**config.mk**
```make
export PLATFORM = asap7
export DESIGN_NAME = app_amem_sched
export DESIGN_NICKNAME = d
export VERILOG_FILES = /design/src/rtl/app_amem_sched.sv
export SDC_FILE = /design/constraint.sdc
export NUM_CORES = 1
export LEC_CHECK = 0
export BUFFER_PORTS_ARGS = -buffer_cell BUFx2_ASAP7_75t_R
export CORE_MARGIN = 0.5
export CORE_UTILIZATION = 35
export CORNER = TC
export CTS_CLUSTER_SIZE = 14
export DETAILED_ROUTE_END_ITERATION = 8
export GPL_TIMING_DRIVEN = 0
export PLACE_DENSITY_LB_ADDON = 0.08
export SLEW_MARGIN = 20
export SYNTH_ARGS = -nofsm -noshare
export SYNTH_HDL_FRONTEND = slang
export SYNTH_SLANG_ARGS = --single-unit
```
**constraint.sdc**
```tcl
# times in ps, capacitances in fF
create_clock -name clk -period 470 [get_ports clk]
set_clock_uncertainty 15 [all_clocks]
set_input_delay 0 -clock clk [delete_from_list [all_inputs] [get_ports clk]]
set_output_delay 0 -clock clk [all_outputs]
set_load 1 [all_outputs]
```
**src/rtl/app_amem_sched.sv**
```systemverilog
// rtl/app_amem_sched.sv - round-robin scheduler sharing one analog memory core among APP channels
// Optional feature macro: APP_SCHED_STATS_EN adds timeout_cnt[7:0] and drop_cycles[15:0] outputs.
// Every output is a register. The output decode runs one cycle behind the FSM state, so a grant seen
// at edge k drives amem_tot high after edge k+1.

module app_amem_sched #(
  parameter int N_CH      = 4,
  parameter int DEPTH     = 16,
  parameter int FLUSH_CYC = 4
) (
  input  logic                           clk,
  input  logic                           rst,
  input  logic [N_CH-1:0]                ch_req,
  input  logic [8*N_CH-1:0]              ch_meta,
  output logic [N_CH-1:0]                ch_ack,
  output logic [N_CH-1:0]                ch_rst_init,
  input  logic [7:0]                     tot_width,
  input  logic [15:0]                    timeout_threshold,
  input  logic                           timeout_enable,
  input  logic                           flush,
  output logic                           amem_tot,
  output logic [7:0]                     amem_metadata,
  output logic                           amem_resetb_full,
  output logic                           mem_full,
  output logic [$clog2(DEPTH+1)-1:0]     evt_count,
  output logic                           busy,
  output logic                           timeout_err
`ifdef APP_SCHED_STATS_EN
  ,
  output logic [7:0]                     timeout_cnt,
  output logic [15:0]                    drop_cycles
`endif
);

  localparam int PW = (N_CH > 1) ? $clog2(N_CH) : 1;
  localparam int EW = $clog2(DEPTH+1);

  typedef enum logic [2:0] {
    S_IDLE     = 3'd0,
    S_TOT      = 3'd1,
    S_RECOVER  = 3'd2,
    S_WAIT_REL = 3'd3,
    S_FLUSH    = 3'd4
  } state_t;

  state_t            r_state;
  state_t            w_next;

  logic [PW-1:0]     r_rr_ptr;
  logic [PW-1:0]     r_win;
  logic [PW-1:0]     w_win;
  logic [PW:0]       w_idx;
  logic              w_found;
  logic [7:0]        r_tot_len;
  logic [15:0]       r_cnt;
  logic              r_flush_pend;
  logic [EW-1:0]     r_evt_count;
  logic [EW-1:0]     w_evt_inc;
  logic              r_mem_full;
  logic              r_timeout_err;
  logic [7:0]        r_meta;

  logic              w_flush_any;
  logic              w_grant;
  logic              w_tot_done;
  logic              w_released;
  logic              w_timeout;
  logic              w_to_fire;
  logic              w_flush_done;
  logic [N_CH-1:0]   w_win_onehot;

  logic              w_o_tot;
  logic [N_CH-1:0]   w_o_ack;
  logic [N_CH-1:0]   w_o_rst_init;
  logic              w_o_resetb;
  logic              w_o_busy;

  logic              r_amem_tot;
  logic [N_CH-1:0]   r_ch_ack;
  logic [N_CH-1:0]   r_ch_rst_init;
  logic              r_amem_resetb_full;
  logic              r_busy;

  // Round-robin search: first requesting channel at or above rr_ptr, wrapping to 0
  always_comb begin
    w_found = 1'b0;
    w_win   = '0;
    w_idx   = '0;
    for (int i = 0; i < N_CH; i++) begin
      w_idx = {1'b0, r_rr_ptr} + (PW+1)'(i);
      if (w_idx >= (PW+1)'(N_CH)) begin
        w_idx = w_idx - (PW+1)'(N_CH);
      end
      if (!w_found && ch_req[w_idx[PW-1:0]]) begin
        w_found = 1'b1;
        w_win   = w_idx[PW-1:0];
      end
    end
  end

  assign w_flush_any  = flush | r_flush_pend;
  assign w_grant      = w_found & ~r_mem_full;
  assign w_tot_done   = (r_cnt == (16'(r_tot_len) - 16'd1));
  assign w_released   = ~ch_req[r_win];
  assign w_timeout    = timeout_enable && (r_cnt >= timeout_threshold);
  assign w_to_fire    = (r_state == S_WAIT_REL) && !w_released && w_timeout;
  assign w_flush_done = (r_cnt == 16'(FLUSH_CYC - 1));
  assign w_win_onehot = N_CH'(1) << r_win;
  assign w_evt_inc    = (r_evt_count == EW'(DEPTH)) ? r_evt_count : r_evt_count + EW'(1);

  // FSM state register
  always_ff @(posedge clk) begin
    if (rst) begin
      r_state <= S_IDLE;
    end else begin
      r_state <= w_next;
    end
  end

  // FSM next-state logic; a pending flush beats new requests in IDLE
  always_comb begin
    w_next = r_state;
    case (r_state)
      S_IDLE: begin
        if (w_flush_any) begin
          w_next = S_FLUSH;
        end else if (w_grant) begin
          w_next = S_TOT;
        end
      end
      S_TOT: begin
        if (w_tot_done) begin
          w_next = S_RECOVER;
        end
      end
      S_RECOVER: begin
        w_next = S_WAIT_REL;
      end
      S_WAIT_REL: begin
        if (w_released || w_timeout) begin
          w_next = S_IDLE;
        end
      end
      S_FLUSH: begin
        if (w_flush_done) begin
          w_next = S_IDLE;
        end
      end
      default: begin
        w_next = S_IDLE;
      end
    endcase
  end

  // FSM output decode, registered below
  always_comb begin
    w_o_tot      = (r_state == S_TOT);
    w_o_ack      = '0;
    w_o_rst_init = '0;
    if (r_state == S_RECOVER) begin
      w_o_ack      = w_win_onehot;
      w_o_rst_init = w_win_onehot;
    end else if (w_to_fire) begin
      w_o_rst_init = w_win_onehot;
    end
    w_o_resetb = (r_state != S_FLUSH);
    w_o_busy   = (r_state != S_IDLE);
  end

  // Per-state cycle counter, restarted on every state change and saturating
  always_ff @(posedge clk) begin
    if (rst || (w_next != r_state)) begin
      r_cnt <= '0;
    end else if (r_cnt != 16'hFFFF) begin
      r_cnt <= r_cnt + 16'd1;
    end
  end

  // Grant bookkeeping, occupancy, flush request latch and sticky timeout flag
  always_ff @(posedge clk) begin
    if (rst) begin
      r_win         <= '0;
      r_meta        <= '0;
      r_tot_len     <= 8'd1;
      r_rr_ptr      <= '0;
      r_evt_count   <= '0;
      r_mem_full    <= 1'b0;
      r_timeout_err <= 1'b0;
      r_flush_pend  <= 1'b0;
    end else begin
      if ((r_state == S_IDLE) && (w_next == S_TOT)) begin
        r_win     <= w_win;
        r_meta    <= ch_meta[{w_win, 3'b000} +: 8];
        r_tot_len <= (tot_width == 8'd0) ? 8'd1 : tot_width;
      end
      if (r_state == S_RECOVER) begin
        r_evt_count <= w_evt_inc;
        r_mem_full  <= (w_evt_inc == EW'(DEPTH));
        r_rr_ptr    <= (r_win == PW'(N_CH-1)) ? '0 : r_win + PW'(1);
      end
      if (w_to_fire) begin
        r_timeout_err <= 1'b1;
      end
      if ((r_state == S_FLUSH) && w_flush_done) begin
        r_evt_count   <= '0;
        r_mem_full    <= 1'b0;
        r_timeout_err <= 1'b0;
        r_flush_pend  <= 1'b0;
      end else if (flush && (r_state != S_FLUSH)) begin
        r_flush_pend  <= 1'b1;
      end
    end
  end

  // Output registers
  always_ff @(posedge clk) begin
    if (rst) begin
      r_amem_tot         <= 1'b0;
      r_ch_ack           <= '0;
      r_ch_rst_init      <= '0;
      r_amem_resetb_full <= 1'b1;
      r_busy             <= 1'b0;
    end else begin
      r_amem_tot         <= w_o_tot;
      r_ch_ack           <= w_o_ack;
      r_ch_rst_init      <= w_o_rst_init;
      r_amem_resetb_full <= w_o_resetb;
      r_busy             <= w_o_busy;
    end
  end

  assign amem_tot         = r_amem_tot;
  assign amem_metadata    = r_meta;
  assign amem_resetb_full = r_amem_resetb_full;
  assign ch_ack           = r_ch_ack;
  assign ch_rst_init      = r_ch_rst_init;
  assign mem_full         = r_mem_full;
  assign evt_count        = r_evt_count;
  assign busy             = r_busy;
  assign timeout_err      = r_timeout_err;

`ifdef APP_SCHED_STATS_EN
  logic [7:0]  r_timeout_cnt;
  logic [15:0] r_drop_cycles;

  // Saturating counts of timeouts and of request cycles stalled by a full memory
  always_ff @(posedge clk) begin
    if (rst) begin
      r_timeout_cnt <= '0;
      r_drop_cycles <= '0;
    end else begin
      if (w_to_fire && (r_timeout_cnt != 8'hFF)) begin
        r_timeout_cnt <= r_timeout_cnt + 8'd1;
      end
      if ((r_state == S_FLUSH) && w_flush_done) begin
        r_drop_cycles <= '0;
      end else if ((|ch_req) && r_mem_full && (r_drop_cycles != 16'hFFFF)) begin
        r_drop_cycles <= r_drop_cycles + 16'd1;
      end
    end
  end

  assign timeout_cnt = r_timeout_cnt;
  assign drop_cycles = r_drop_cycles;
`endif

endmodule

```
Word level (Yosys, flattened, before mapping)
Index checks and enable logic that the tools add are counted.
- register bits: 58
- bits of input ports: 64
- add/sub/neg operators: 11
- $lt $le $gt $ge: 10
- eq/ne operators: 13
- shifts and indexed selects: 2
- muxes and demuxes: 33
- bitwise logic cells: 5
- reductions and logical operators: 19
- operators with widths (operator ; count):
    indexed part select 32 x 6 -> 8 bit ; 1
    two-way mux 2 bit ; 9
    adder 16 x 1 -> 16 bit (second input constant) ; 1
    == test 16 bit ; 1
    == test 16 x 2 -> 1 bit (second input constant) ; 1
    greater-or-equal comparator 16 bit ; 1
    != test 16 bit (second input constant) ; 1
    less-than comparator 2 x 3 -> 1 bit (second input constant) ; 5
    two-way mux 3 bit ; 5
    one-hot mux 3 bit (5 select lines) ; 1
    binary-select mux 1 bit (select 2 bit) ; 5
    == test 5 bit (second input constant) ; 2
    greater-or-equal comparator 3 bit (second input constant) ; 3
    logical AND 1 bit ; 9
    two-way mux 1 bit ; 9
    subtractor 8 x 1 -> 9 bit (second input constant) ; 1
    logical NOT 8 bit ; 1
    two-way mux 4 bit ; 2
    two-way mux 8 bit ; 1
    subtractor 2 x 1 -> 2 bit (second input constant) ; 4
    adder 2 x 2 -> 3 bit (second input constant) ; 2
    == test 3 x 1 -> 1 bit (second input constant) ; 2
    == test 3 x 2 -> 1 bit (second input constant) ; 2
    adder 5 x 1 -> 5 bit (second input constant) ; 1
    other kinds (17) ; 23

Logic depth before layout (Yosys ltp)
Gate-level depths: netlist (run 1).
- depth in word-level cells: 20
- mapped depth: 9
- gate-level depth less buffers: 7

Worst setup path after synthesis (run 1)
OpenSTA, ideal clock, no wires.
- path kind: reg2reg
- start: register r_cnt[3]
- end: register r_cnt[14]
- library setup time: 19.2 ps
- arrival time: 348.7 ps
- data required time: 435.8 ps
- setup slack: 87.1 ps
- cell stages (with the launch flop): 9
- path buffers: 1
- period minus slack after synthesis: 382.9 ps
- path through: DFFHQNx1 BUFx6f OR4x2 OR3x2 OR4x2 OR3x1 OR2x2 XOR2x2 OA22x2
- word-level cells in the longest chain between the ends: 7
- RTL lines (what ; line ; source):
    start, declared ; 55 ; logic [15:0] r_cnt;
    start signal, assigned ; 175 ; r_cnt <= r_cnt + 16'd1;
    greater-or-equal comparator 16 bit ; 105 ; assign w_timeout = timeout_enable && (r_cnt >= timeout_threshold);
    logical AND 1 bit ; 105 ;
    logical OR 1 bit ; 140 ; if (w_released || w_timeout) begin
    two-way mux 3 bit ; 140 ;
    one-hot mux 3 bit (5 select lines) ; 123 ; case (r_state)
    != test 3 bit ; 172 ; if (rst || (w_next != r_state)) begin
    logical OR 1 bit ; 172 ;
Several ways; a longest one is shown, not always the timed one.
A chain may end at the register's enable or synchronous reset.

Worst setup path after layout (run 1)
- start: register r_cnt[14]
- end: register r_cnt[3]
Same word-level chain as after synthesis.

==> results of run 1 <==
## cell type report
class	instances	area, sq um	area share
tap	90	2.62	0.0379
buffer	25	2.08	0.0301
clock inverter	1	0.102	0.00148
clock buffer	15	2.84	0.0411
multi-input combinational	311	33.1	0.479
inverter	46	2.01	0.0291
timing repair buffer	130	9.48	0.137
sequential	58	16.9	0.244
## worst register-to-register path, stage by stage, from the launching register on
cell                  delay [ps]
DFFHQNx1_ASAP7_75t_R          54
BUFx4f_ASAP7_75t_R            28
XNOR2x2_ASAP7_75t_R           39
OR4x1_ASAP7_75t_R             42
OR5x1_ASAP7_75t_R             44
AO21x1_ASAP7_75t_R            32
AOI21x1_ASAP7_75t_R           27
AOI211x1_ASAP7_75t_R          56
BUFx6f_ASAP7_75t_R            42
OA21x2_ASAP7_75t_R            27
## registers in the layout, summed over array words and instances (netlist names)
signal            flops
r_win                 2
r_state               3
timeout_err           1
r_tot_len             8
r_rr_ptr              2
r_cnt                16
mem_full              1
evt_count             5
amem_resetb_full      1
amem_metadata         8
amem_tot              1
ch_rst_init           4
ch_ack                4
r_flush_pend          1
busy                  1
## Yosys cell counts
| cell type | number | area share |
|---|---|---|
| AND3x1_ASAP7_75t_R | 14 | 0.023 |
| AND4x1_ASAP7_75t_R | 8 | 0.015 |
| OAI21x1_ASAP7_75t_R | 7 | 0.015 |
| NOR2x1_ASAP7_75t_R | 11 | 0.018 |
| OR4x2_ASAP7_75t_R | 3 | 0.0065 |
| BUFx3_ASAP7_75t_R | 5 | 0.0081 |
| OA21x2_ASAP7_75t_R | 26 | 0.049 |
| MAJx3_ASAP7_75t_R | 1 | 0.0027 |
| AOI22x1_ASAP7_75t_R | 1 | 0.0027 |
| OA22x2_ASAP7_75t_R | 4 | 0.011 |
| AOI221x1_ASAP7_75t_R | 2 | 0.0075 |
| AOI211x1_ASAP7_75t_R | 4 | 0.013 |
| AO221x1_ASAP7_75t_R | 1 | 0.0027 |
| INVx1_ASAP7_75t_R | 46 | 0.037 |
| AND2x2_ASAP7_75t_R | 38 | 0.061 |
| AND5x1_ASAP7_75t_R | 2 | 0.0043 |
| MAJx2_ASAP7_75t_R | 3 | 0.0073 |
| BUFx4f_ASAP7_75t_R | 1 | 0.0022 |
| OR3x1_ASAP7_75t_R | 22 | 0.036 |
| DFFHQNx1_ASAP7_75t_R | 58 | 0.31 |
| OA211x2_ASAP7_75t_R | 28 | 0.060 |
| XNOR2x2_ASAP7_75t_R | 23 | 0.068 |
| OR5x1_ASAP7_75t_R | 3 | 0.0065 |
| AOI21x1_ASAP7_75t_R | 7 | 0.015 |
| OR2x2_ASAP7_75t_R | 12 | 0.019 |
| OR3x2_ASAP7_75t_R | 1 | 0.0019 |
| BUFx6f_ASAP7_75t_R | 2 | 0.0054 |
| NOR3x1_ASAP7_75t_R | 2 | 0.0059 |
| AO211x2_ASAP7_75t_R | 1 | 0.0043 |
| AO21x1_ASAP7_75t_R | 31 | 0.050 |
| AO32x1_ASAP7_75t_R | 1 | 0.0022 |
| OR4x1_ASAP7_75t_R | 14 | 0.026 |
| NAND3x1_ASAP7_75t_R | 2 | 0.0059 |
| NAND2x1_ASAP7_75t_R | 32 | 0.052 |
| BUFx2_ASAP7_75t_R | 17 | 0.023 |
| AO22x1_ASAP7_75t_R | 1 | 0.0024 |
| XOR2x2_ASAP7_75t_R | 6 | 0.018 |
## path summary, 6_finish.rpt
kind	start	to	slack, ps	cells past startpoint
setup / recovery	r_cnt[14]	r_cnt[3]	60	9
setup reg to reg	r_cnt[14]	r_cnt[3]	60	9
hold reg to reg	timeout_err	timeout_err	53	2
hold / removal	rst	r_state[1]	3	5
## metrics by stage
stage	setup slack (ps)	hold WS [ps]	std cells	cell area [sq um]	power (mW)
after CTS	58.4	0.476	676	69.2	0.556
after global routing	44.1	1.40	676	69.2	0.571
after floorplan	87.1	4.40	440	54.1	0.328
after global placement	66.6	22.2	619	63.2	0.361
after detailed placement	65.1	22.4	619	63.2	0.363
final	60.4	2.66	676	69.2	0.553
## cell families (layout without fill, tap and decap cells)
group	Yosys count	after routing
compound gates	114	114
xor+xnor	29	29
fa+ha+maj	4	4
buf+inv	71	217
flops	58	58
simple gates	164	164
## layout by cell type, fill, tap and decap left out, types with 5 or more instances in the layout
master                synthesis  routed
AO21x1_ASAP7_75t_R           31      31
OAI21x1_ASAP7_75t_R           7       7
OR3x1_ASAP7_75t_R            22      22
XNOR2x2_ASAP7_75t_R          23      23
OA21x2_ASAP7_75t_R           26      26
AND4x1_ASAP7_75t_R            8       8
XOR2x2_ASAP7_75t_R            6       6
OA211x2_ASAP7_75t_R          28      28
BUFx3_ASAP7_75t_R             5       5
INVx1_ASAP7_75t_R            46      46
NOR2x1_ASAP7_75t_R           11      11
AND3x1_ASAP7_75t_R           14      14
AND2x2_ASAP7_75t_R           38      38
OR2x2_ASAP7_75t_R            12      12
NAND2x1_ASAP7_75t_R          32      32
AOI21x1_ASAP7_75t_R           7       7
OR4x1_ASAP7_75t_R            14      14
BUFx4_ASAP7_75t_R             0       9
DFFHQNx1_ASAP7_75t_R         58      58
BUFx2_ASAP7_75t_R            17     147
## per-layer routing
| metal | global-route usage | up-vias |
|---|---|---|
| M1 | - | 1805 |
| M2 | 0.187 | 2288 |
| M3 | 0.149 | 192 |
| M4 | 0.0238 | 61 |
| M5 | 0.0250 | 0 |
| M6 | 0 | 0 |
| M7 | 0 | - |
## power by group through the flow
stage	Sequential, mW	Combinational [mW]	Clock (mW)
after floorplan	0.191	0.137	0
after global placement	0.193	0.169	0
after detailed placement	0.193	0.170	0
after CTS	0.186	0.180	0.189
after global routing	0.187	0.190	0.195
final	0.186	0.180	0.187
==> out/results.txt, run 1 <==
Entering global routing, the biggest net connects 12 pins. The worst setup path is of the reg -> reg kind. The first global-routing pass estimated 1810 microns of wire. The total number of vias is 4346.

The worst ir drop on vdd came out at 2.60 mV. Counting flops and latches in the post-synthesis netlist gives 58. The final setup TNS is 0 ps, and the Yosys warning count is 1. The relative contribution of the clock network to total power came out at 0.338. For the finished layout, the period the worst path requires is 410 ps. During placement, the flow inserted port buffers numbering 89. The switching share of power was 0.285.

The logic gate share of total power was 0.325; the detail-routed net length per standard cell was 1.69 microns. Timing would allow up to 2440 MHz. The signed area change from the synthesized netlist to the final layout was 27.8%; the number of nets produced by synthesis was 504. The adder and majority cell fraction of the synthesized area works out to 0.00996.

The synthesized netlist contains 37 unique library cells. Grouping stages by cell kind, the critical path spends the most delay in compound AO/OA/AOI/OAI gates. TritonCTS built the clock tree. Wire segments on M4 add up to 70 microns in the final route. Before antenna repair, the detailed router went through 4 iterations.

No sink is reached through more buffers than the 2 on the longest clock path. The number of failing setup endpoints in the final timing report was 0. Traced cell by cell, the critical path runs through BUFx4f -> XNOR2x2 -> OR4x1 -> OR5x1 -> AO21x1 -> AOI21x1 -> AOI211x1 -> BUFx6f -> OA21x2.

In this run the remaining antenna-violating nets after routing total 0. The floorplan step set the die height to 13.4 microns. The tools report the count of final max-slew check failures as 0.

After clock tree synthesis, the clock-pin slew on the worst setup and hold paths is 22 ps. The run gives 150 sq um as the core footprint. The run gives 0.460 as the final core utilization. Using the TritonRoute via totals, the vias-per-cell ratio works out to 6.43. For the initial core utilization, the log shows 0.360. Detailed placement ended at an HPWL of 869 microns.

The clock net sink count was 58. After detailed routing, the wire length on M2 is 498 microns. For this block, the initial DRC count from the detailed router was 55. The proportion of layout cells with a drive suffix above 1 works out to 0.541.

The largest single stage delay on the critical path is 55 ps. The path class of the tightest hold or removal check is in -> reg. The share of the clock period used by the worst path was 0.872; the number of buffer and inverter instances along the worst setup path was 2.

For the via count of the first global-routing pass, the log shows 4132. The total clock buffers created by CTS is 9, and the total track usage is 0.0788. The tools report the post-route DRC violation count as 0.

Root buffer cell: BUFx4_ASAP7_75t_R. The number of hold buffers added after CTS is 41, and the count of cells resized by post-cts repair is 0. The run gives 0 as the number of hold-slack violations in the final timing report.

The slowest stage of the critical path is the AOI211x1_ASAP7_75t_R cell. The final-layout fill cell count came out at 839. The combined area of all synthesized cells is 54.1 sq um, and the chip width is 13.4 microns. For the worst setup path, the data required time is 513 ps. The post-synthesis compound-gate area fraction was 0.235. The M3 routed wirelength is 531 microns.

For the leakage power summed over all cells, the log shows 65.9 nW. In the final design database the tool counted 645 nets. The tools report the fraction of the yosys area taken by sequential cells as 0.312.

The site row count is 45, and the global-route congestion overflow total is 0. 0 antenna diodes ended up in the layout. The arrival time of the worst setup path is 453 ps. Top routing layer in use: M5.

During I/O placement, the number of pins put on the boundary was 90. The global placement routability congestion came out at 0.531. STA classifies the critical path endpoint as a register. Internal power comes to 0.395 mW. The synthesized area per cell is 0.123 sq um, and the number of max-cap violations is 0. The floorplan step defined a die boundary enclosing 181 sq um. For the pin with the worst max-slew slack, the measured transition is 93.2 ps. The run finished with clean final reports. STA classifies the critical path startpoint as a register. The maximum net fanout on the critical path works out to 10. Setup repair after global routing left no endpoint under its margin. Dividing total power by cell area gives a power density of 7990 nW/um^2. Parity-gate share of the synthesized area counting xor and xnor cells: 0.0859. The maximum level of the CTS H-tree is 3. For the relative contribution of sequential cells to total power, the log shows 0.337. The tools report the post-CTS setup repair buffer count as 0. Summed over all layers, the routed wires come to 1140 microns. The clock reaches the later pin of the worst-skew pair after 63 ps. The cell count after synthesis came out at 440.

The post-synthesis simple-gate area fraction is 0.281. For this design the total switching power over the nets is 0.158 mW. After synthesis, the largest family of logic cells by area is simple AND/OR/NAND/NOR gates. For the headroom to the max-slew limit, the log shows 0.709.
No activity file was read; power rests on OpenSTA's default activity.
==> run 2, diff against run 1 <==
==> constraint.sdc (replaced) <==
# times in ps, capacitances in fF
create_clock -name clk -period 420 [get_ports clk]
set_clock_uncertainty 15 [all_clocks]
set_input_delay 0 -clock clk [delete_from_list [all_inputs] [get_ports clk]]
set_output_delay 0 -clock clk [all_outputs]
set_load 1 [all_outputs]
==> run 2 against run 1 <==
Cell area grew 0.21%. Non-clock buffer count up 1. Register-to-register slack worse by 44 ps. Wire length is 0.26% lower. Cell count rose by 0.15%. Count of clock-buffer cells in the layout did not move. Clock power rose by 12%. Critical path type unchanged. Largest cell class unchanged. Largest power group is now registers.
==> out/results.txt, run 2 (synthesis results as in run 1) <==
The flow ran to the end, and the final reports show no timing, DRC or antenna violations. The proportion of layout cells with a drive suffix above 1 was 0.542 (+0.000782). Via density per instance: 6.37 (-0.93%).

The number of max-cap violations is 0 (unchanged). Category of the critical setup timing path: reg -> reg. Maximum net fanout on the critical path: 7 (-3). Power density over the cells: 8930 nW/um^2 (+12%). The logs give 2480 MHz (+1.4%) for the highest clock rate and 9 (unchanged) for the total clock buffers created by CTS. For the post-detailed-route count of antenna-violating nets, the log shows 0 (unchanged).

The worst hold path class was in -> reg. The overall die area is 181 sq um (unchanged). The initial core utilization was 0.360 (unchanged); the number of buffers added on ports was 89 (unchanged). The M2 global-route usage was 0.187 (unchanged); the clock slew seen by the registers of the worst setup and hold paths was 22 ps (about the same). The instance count after placement with tap cells included was 619 (unchanged); the placement-stage cell area was 63.2 sq um (unchanged).

The final non-filler cell area was 69.3 sq um (+0.21%). The tools report the origin of the worst setup path as r_cnt[2]. The global-route wire length before repair was 1810 microns (unchanged). The switching power summed over all nets came out at 0.176 mW (+12%).

The buffer depth of the longest clock path was 2 (unchanged). The run gives 0.531 (unchanged) as the global placement routability congestion. The total number of vias is 4312 (-0.78%).

TritonCTS built the clock tree. The tools report the headroom to the max-slew limit as 0.714 (+0.00557). The library cell used most frequently in the layout, excluding fill and tap cells, is BUFx2_ASAP7_75t_R.

Following the worst setup path forward leads to its endpoint at r_cnt[14]. The global-route congestion overflow total came out at 0 (unchanged). The minimum period implied by the final worst setup slack was 404 ps (-5.77 ps); the relative contribution of the clock network to total power was 0.337 (about the same). In the layout the commonest cells are BUFx2_ASAP7_75t_R, DFFHQNx1_ASAP7_75t_R, INVx1_ASAP7_75t_R. STA classifies the critical path startpoint as a register. The total power after layout is 0.619 mW (+12%). For the total track usage, the log shows 0.0788 (unchanged). Final core utilization: 0.461 (+0.000970).

The switching share of power was 0.284 (-0.000703); the actual slew at the worst max-slew pin was 91.4 ps (-1.78 ps). The tools report the count of final max-slew check failures as 0 (unchanged). The logs give 1140 microns (-0.26%) for the aggregate routed wire length and 63 ps (about the same) for the worst-skew pair later-pin latency.

The startpoint identified for the worst register-to-register timing path is r_cnt[2]. The detail-routed net length per standard cell came out at 1.68 microns (-0.41%). Root buffer cell: BUFx4_ASAP7_75t_R.

The worst path required time is 456 ps (-57 ps). The startpoint identified for the worst hold timing path is rst. The number of failing setup endpoints in the final timing report was 0 (unchanged); the M3 usage was 0.149 (unchanged). The tools report the number of top-level pins as 90 (unchanged). Setup repair after global routing left no endpoint under its margin. The number of cell instances on the worst register-to-register path is 7 (-2), and the worst ir drop on vdd is 2.91 mV (+12%). Clock net sink count: 58 (unchanged). The number of flip-flops in the largest register works out to 16 (unchanged). The logic gate share of total power came out at 0.326 (about the same). The final net count came out at 646 (+0.16%). The worst setup path is captured at a register. The chip width is 13.4 microns (unchanged), and the number of iterations in the first detailed-routing pass is 2 (-2). The run gives 0.0238 (unchanged) as the M4 routing resource usage after global routing.

The slack of the worst reg-to-reg path is 16 ps (-44 ps), and the initial detailed-routing violation count is 62 (+13%). The cell internal power dissipation came out at 0.443 mW (+12%). The relative contribution of sequential cells to total power is 0.337 (about the same). The final setup TNS was 0 ps (unchanged).

The leakage power summed over all cells is 66.2 nW (+0.58%). The register name with the most flops is r_cnt. The worst register-to-register path ends at r_cnt[14]. The run gives 45 (unchanged) as the site row count. The via count of the first global-routing pass is 4132 (unchanged), and the filler-free cell count of the finished design is 677 (+0.15%). M2 is the most crowded layer. The tools report the pin count of the biggest net entering global routing as 12 (unchanged).

The core footprint was 150 sq um (unchanged). The maximum level of the CTS H-tree is 3 (unchanged), and the HPWL after detailed placement is 869 microns (unchanged). Share of the clock period used by the worst path: 0.962 (+0.0900).

The height of the die is 13.4 microns (unchanged). The signed area change from the synthesized netlist to the final layout was 28.1%. The number of hold-slack violations in the final timing report was 0 (unchanged). The arrival time of the worst setup path was 440 ps (-13 ps); the post-route DRC violation count was 0 (unchanged). For the total inserted antenna cells, the log shows 0 (unchanged).
-- run 2: how the worst min path moves through the flow --
stage / endpoint / cells past startpoint / slack, ps
after floorplan: r_tot_len[1] / 1 / 4
final: r_state[1] / 5 / 3
after CTS: r_state[1] / 5 / 0.5
after global placement: r_tot_len[3] / 2 / 22
after detailed placement: r_tot_len[5] / 2 / 22
after global routing: r_tot_len[5] / 5 / 1
-- run 2: stage by stage --
step                hold slack (ps)  setup slack, ps
floorplan                      4.40             37.1
global placement               22.2             16.6
detailed placement             22.4             15.1
CTS                           0.476             8.41
global route                   1.40             8.79
finish                         2.99             16.1
-- run 2: layer usage --
metal / vias to the layer above / routed length [microns]
M1: 1807 / -
M2: 2253 / 499
M3: 194 / 529
M4: 58 / 70
M5: 0 / 38
M6: 0 / 0
M7: - / 0
-- run 2: critical path, stage by stage, from the launching register on --
cell and delay [ps]:
DFFHQNx1_ASAP7_75t_R 77, OR4x2_ASAP7_75t_R 65, OR3x2_ASAP7_75t_R 50, OR4x2_ASAP7_75t_R 58
OR3x1_ASAP7_75t_R 39, OR2x2_ASAP7_75t_R 31, XOR2x2_ASAP7_75t_R 35, OA22x2_ASAP7_75t_R 21
-- run 2: what timing repair did --
item                       in CTS  in global routing
hold endpoints to repair       31                  0
gates resized for setup         0                  0
setup endpoints to repair       0                 10
hold buffers                   41                  0
setup buffers                   0                  1
-- run 2: power groups by stage --
stage	clock network, mW	logic, mW	registers, mW
3_3_place_gp	0	0.189	0.216
2_1_floorplan	0	0.154	0.214
3_5_place_dp	0	0.190	0.216
4_1_cts	0.211	0.202	0.209
5_1_grt	0.218	0.213	0.210
6_report	0.209	0.202	0.209
-- run 2: final cells by class --
class                           instances  area [sq um]
Buffer                                 25          2.08
Clock buffer                           15          2.84
Clock inverter                          1         0.102
Fill cell                             841          80.9
Inverter                               46          2.01
Multi-Input combinational cell        311          33.1
Sequential cell                        58          16.9
Tap cell                               90          2.62
Timing Repair Buffer                  131          9.62
==> run 3, diff against run 2 <==
==> constraint.sdc (replaced) <==
# times in ps, capacitances in fF
create_clock -name clk -period 395 [get_ports clk]
set_clock_uncertainty 15 [all_clocks]
set_input_delay 0 -clock clk [delete_from_list [all_inputs] [get_ports clk]]
set_output_delay 0 -clock clk [all_outputs]
set_load 1 [all_outputs]
==> run 3 against run 2 <==
Setup slack worse by 9.0 ps. Non-clock buffer count up 5. Critical path depth up 1. Register-to-register slack worse by 9 ps. Global-route usage is essentially flat. Sequential share of layout area is 0.12 points lower.
==> out/results.txt, run 3 (synthesis results as in run 1) <==
The run finished with clean final reports. Post-detailed-route count of antenna-violating nets: 0 (unchanged). The global placement routability congestion was 0.531 (unchanged); the via count of the first global-routing pass was 4158 (+0.63%). The via density per instance works out to 6.43 (+0.99%).

The run gives 7.13 ps (-9.00 ps) as the final setup slack of the worst path. TritonCTS built the clock tree. The number of failing setup endpoints in the final timing report is 0 (unchanged), and the actual slew at the worst max-slew pin is 92.5 ps (+1.10 ps).

The run gives 0 (unchanged) as the post-route DRC violation count. The biggest cell delay along the critical path works out to 57 ps (-20 ps). The library cell used most frequently in the layout, excluding fill and tap cells, is BUFx2_ASAP7_75t_R. The number of top-level pins was 90 (unchanged). The site row count is 45 (unchanged).

Clock slew seen by the registers of the worst setup and hold paths: 21 ps (about the same). Total power after layout: 0.660 mW (+6.5%). For the initial detailed-routing violation count, the log shows 55 (-11%). On the critical path, the stage with the largest delay is an instance of OR4x2_ASAP7_75t_R. The detail-routed net length per standard cell is 1.68 microns (about the same). Number of iterations in the first detailed-routing pass: 4 (+2). The initial core utilization was 0.360 (unchanged). The headroom to the max-slew limit is 0.711 (-0.00344), and the number of buffers added on ports is 89 (unchanged).

The total number of vias was 4387 (+1.7%). Setup repair after global routing left no endpoint under its margin. The layer with the highest usage after global routing is M2. Overall die area: 181 sq um (unchanged). Total inserted antenna cells: 0 (unchanged). The total clock buffers created by CTS is 9 (unchanged), and the aggregate routed wire length is 1150 microns (+0.70%).

The HPWL after detailed placement is 869 microns (unchanged), and the number of flip-flops in the largest register is 16 (unchanged). The global-route congestion overflow total was 0 (unchanged); the count of final max-slew check failures was 0 (unchanged). The proportion of layout cells with a drive suffix above 1 was 0.547 (+0.00556). The tools report the highest clock rate as 2580 MHz (+4.1%).

The minimum period implied by the final worst setup slack came out at 388 ps (-16.0 ps). Clock tree synthesis selected as its root buffer the cell BUFx4_ASAP7_75t_R. The run gives 1820 microns (+0.66%) as the global-route wire length before repair.

M3 usage: 0.150 (+0.000854). Among the stages of the critical path, the cell type that occurs most often is OR4x2_ASAP7_75t_R. The maximum level of the CTS H-tree was 3 (unchanged). The worst setup path is captured at a register. The arrival time of the worst setup path came out at 424 ps (-16 ps).

The share of the clock period used by the worst path is 0.982 (+0.0204). Final net count: 651 (+0.77%). STA classifies the critical path startpoint as a register.

The M2 global-route usage is 0.188 (+0.00123), and the height of the die is 13.4 microns (unchanged). The category of the critical setup timing path was reg -> reg. The placement-stage worst setup slack was -9.93 ps (-25.0 ps). The total track usage was 0.0792 (+0.000434). The worst hold path class was in -> reg. The run gives 67.1 nW (+1.3%) as the leakage power summed over all cells.

In the layout the commonest cells are BUFx2_ASAP7_75t_R, DFFHQNx1_ASAP7_75t_R, INVx1_ASAP7_75t_R. Signed area change from the synthesized netlist to the final layout: 28.8%. For the worst-skew pair later-pin latency, the log shows 63 ps (about the same). The maximum net fanout on the critical path is 7 (unchanged), and the power density over the cells is 9460 nW/um^2 (+5.9%). The clock net sink count came out at 58 (unchanged).

The chip width was 13.4 microns (unchanged). The logs give 12 (unchanged) for the pin count of the biggest net entering global routing and 0 ps (unchanged) for the final setup TNS. The final core utilization was 0.464 (+0.00262).

The core footprint was 150 sq um (unchanged). For the number of hold-slack violations in the final timing report, the log shows 0 (unchanged). The register name with the most flops is r_cnt.

The worst ir drop on vdd came out at 3.10 mV (+6.4%). The M4 routing resource usage after global routing is 0.0238 (unchanged). The number of max-cap violations was 0 (unchanged); the worst path required time was 431 ps (-25 ps). The run gives 2 (unchanged) as the buffer depth of the longest clock path. The signal on the critical path passes through BUFx6f -> OR4x2 -> OR3x2 -> OR4x2 -> OR3x1 -> OR2x2 -> XOR2x2 -> OA22x2.
run 3: cell types whose count changed in the layout (fill, tap and decap cells not counted), sizes merged:
cell	change
BUF	+5
run 3: path summary, 6_finish.rpt:
path                                  start           to  slack (ps)  depth (start not counted)
worst max-delay path               r_cnt[3]    r_cnt[14]           7                          8
worst min-delay path                    rst   r_state[1]           3                          5
worst max register to register     r_cnt[3]    r_cnt[14]           7                          8
worst min register to register  timeout_err  timeout_err          53                          2
run 3: critical path: cells and delay by family (launching register included):
kind                      cells  cell delay, ps
and+or+nand+nor               5             223
AOI/OAI and AO/OA             1              21
buffers and inverters         1              25
xor gates and xnor gates      1              35
DFF                           1              55
run 3: cell type report:
type	count	area (sq um)
Sequential cell	58	16.9
Fill cell	846	80.5
Tap cell	90	2.62
Clock buffer	15	2.84
Multi-Input combinational cell	311	33.1
Clock inverter	1	0.102
Timing Repair Buffer	136	10.0
Inverter	46	2.01
Buffer	25	2.08
run 3: where the power goes:
group	internal, mW	switching (mW)
Sequential	0.208	0.0141
Combinational	0.115	0.101
Clock	0.149	0.0728
Total	0.472	0.188
run 3: routing by layer:
metal / part of all wire / vias to the layer above / routed length, microns
M1: - / 1817 / -
M2: 0.44 / 2320 / 501
M3: 0.46 / 189 / 531
M4: 0.063 / 61 / 72
M5: 0.034 / 0 / 39
M6: 0 / 0 / 0
M7: 0 / - / 0
run 3: stage by stage:
step | cell area [sq um] | cells | hold slack (ps)
floorplan | 54.1 | 440 | 4.40
global placement | 63.2 | 619 | 22.2
detailed placement | 63.2 | 619 | 22.4
CTS | 69.5 | 680 | 0.476
global route | 69.7 | 682 | 1.40
finish | 69.7 | 682 | 3.38
run 3: timing repair:
| item | CTS | global route |
|---|---|---|
| pin swaps | 2 | 1 |
| resized for setup | 1 | 0 |
| gates cloned | 0 | 0 |
| endpoints found under the hold margin | 31 | 0 |
| setup buffers | 4 | 2 |
| setup endpoints to repair | 15 | 7 |
| hold buffers | 41 | 0 |
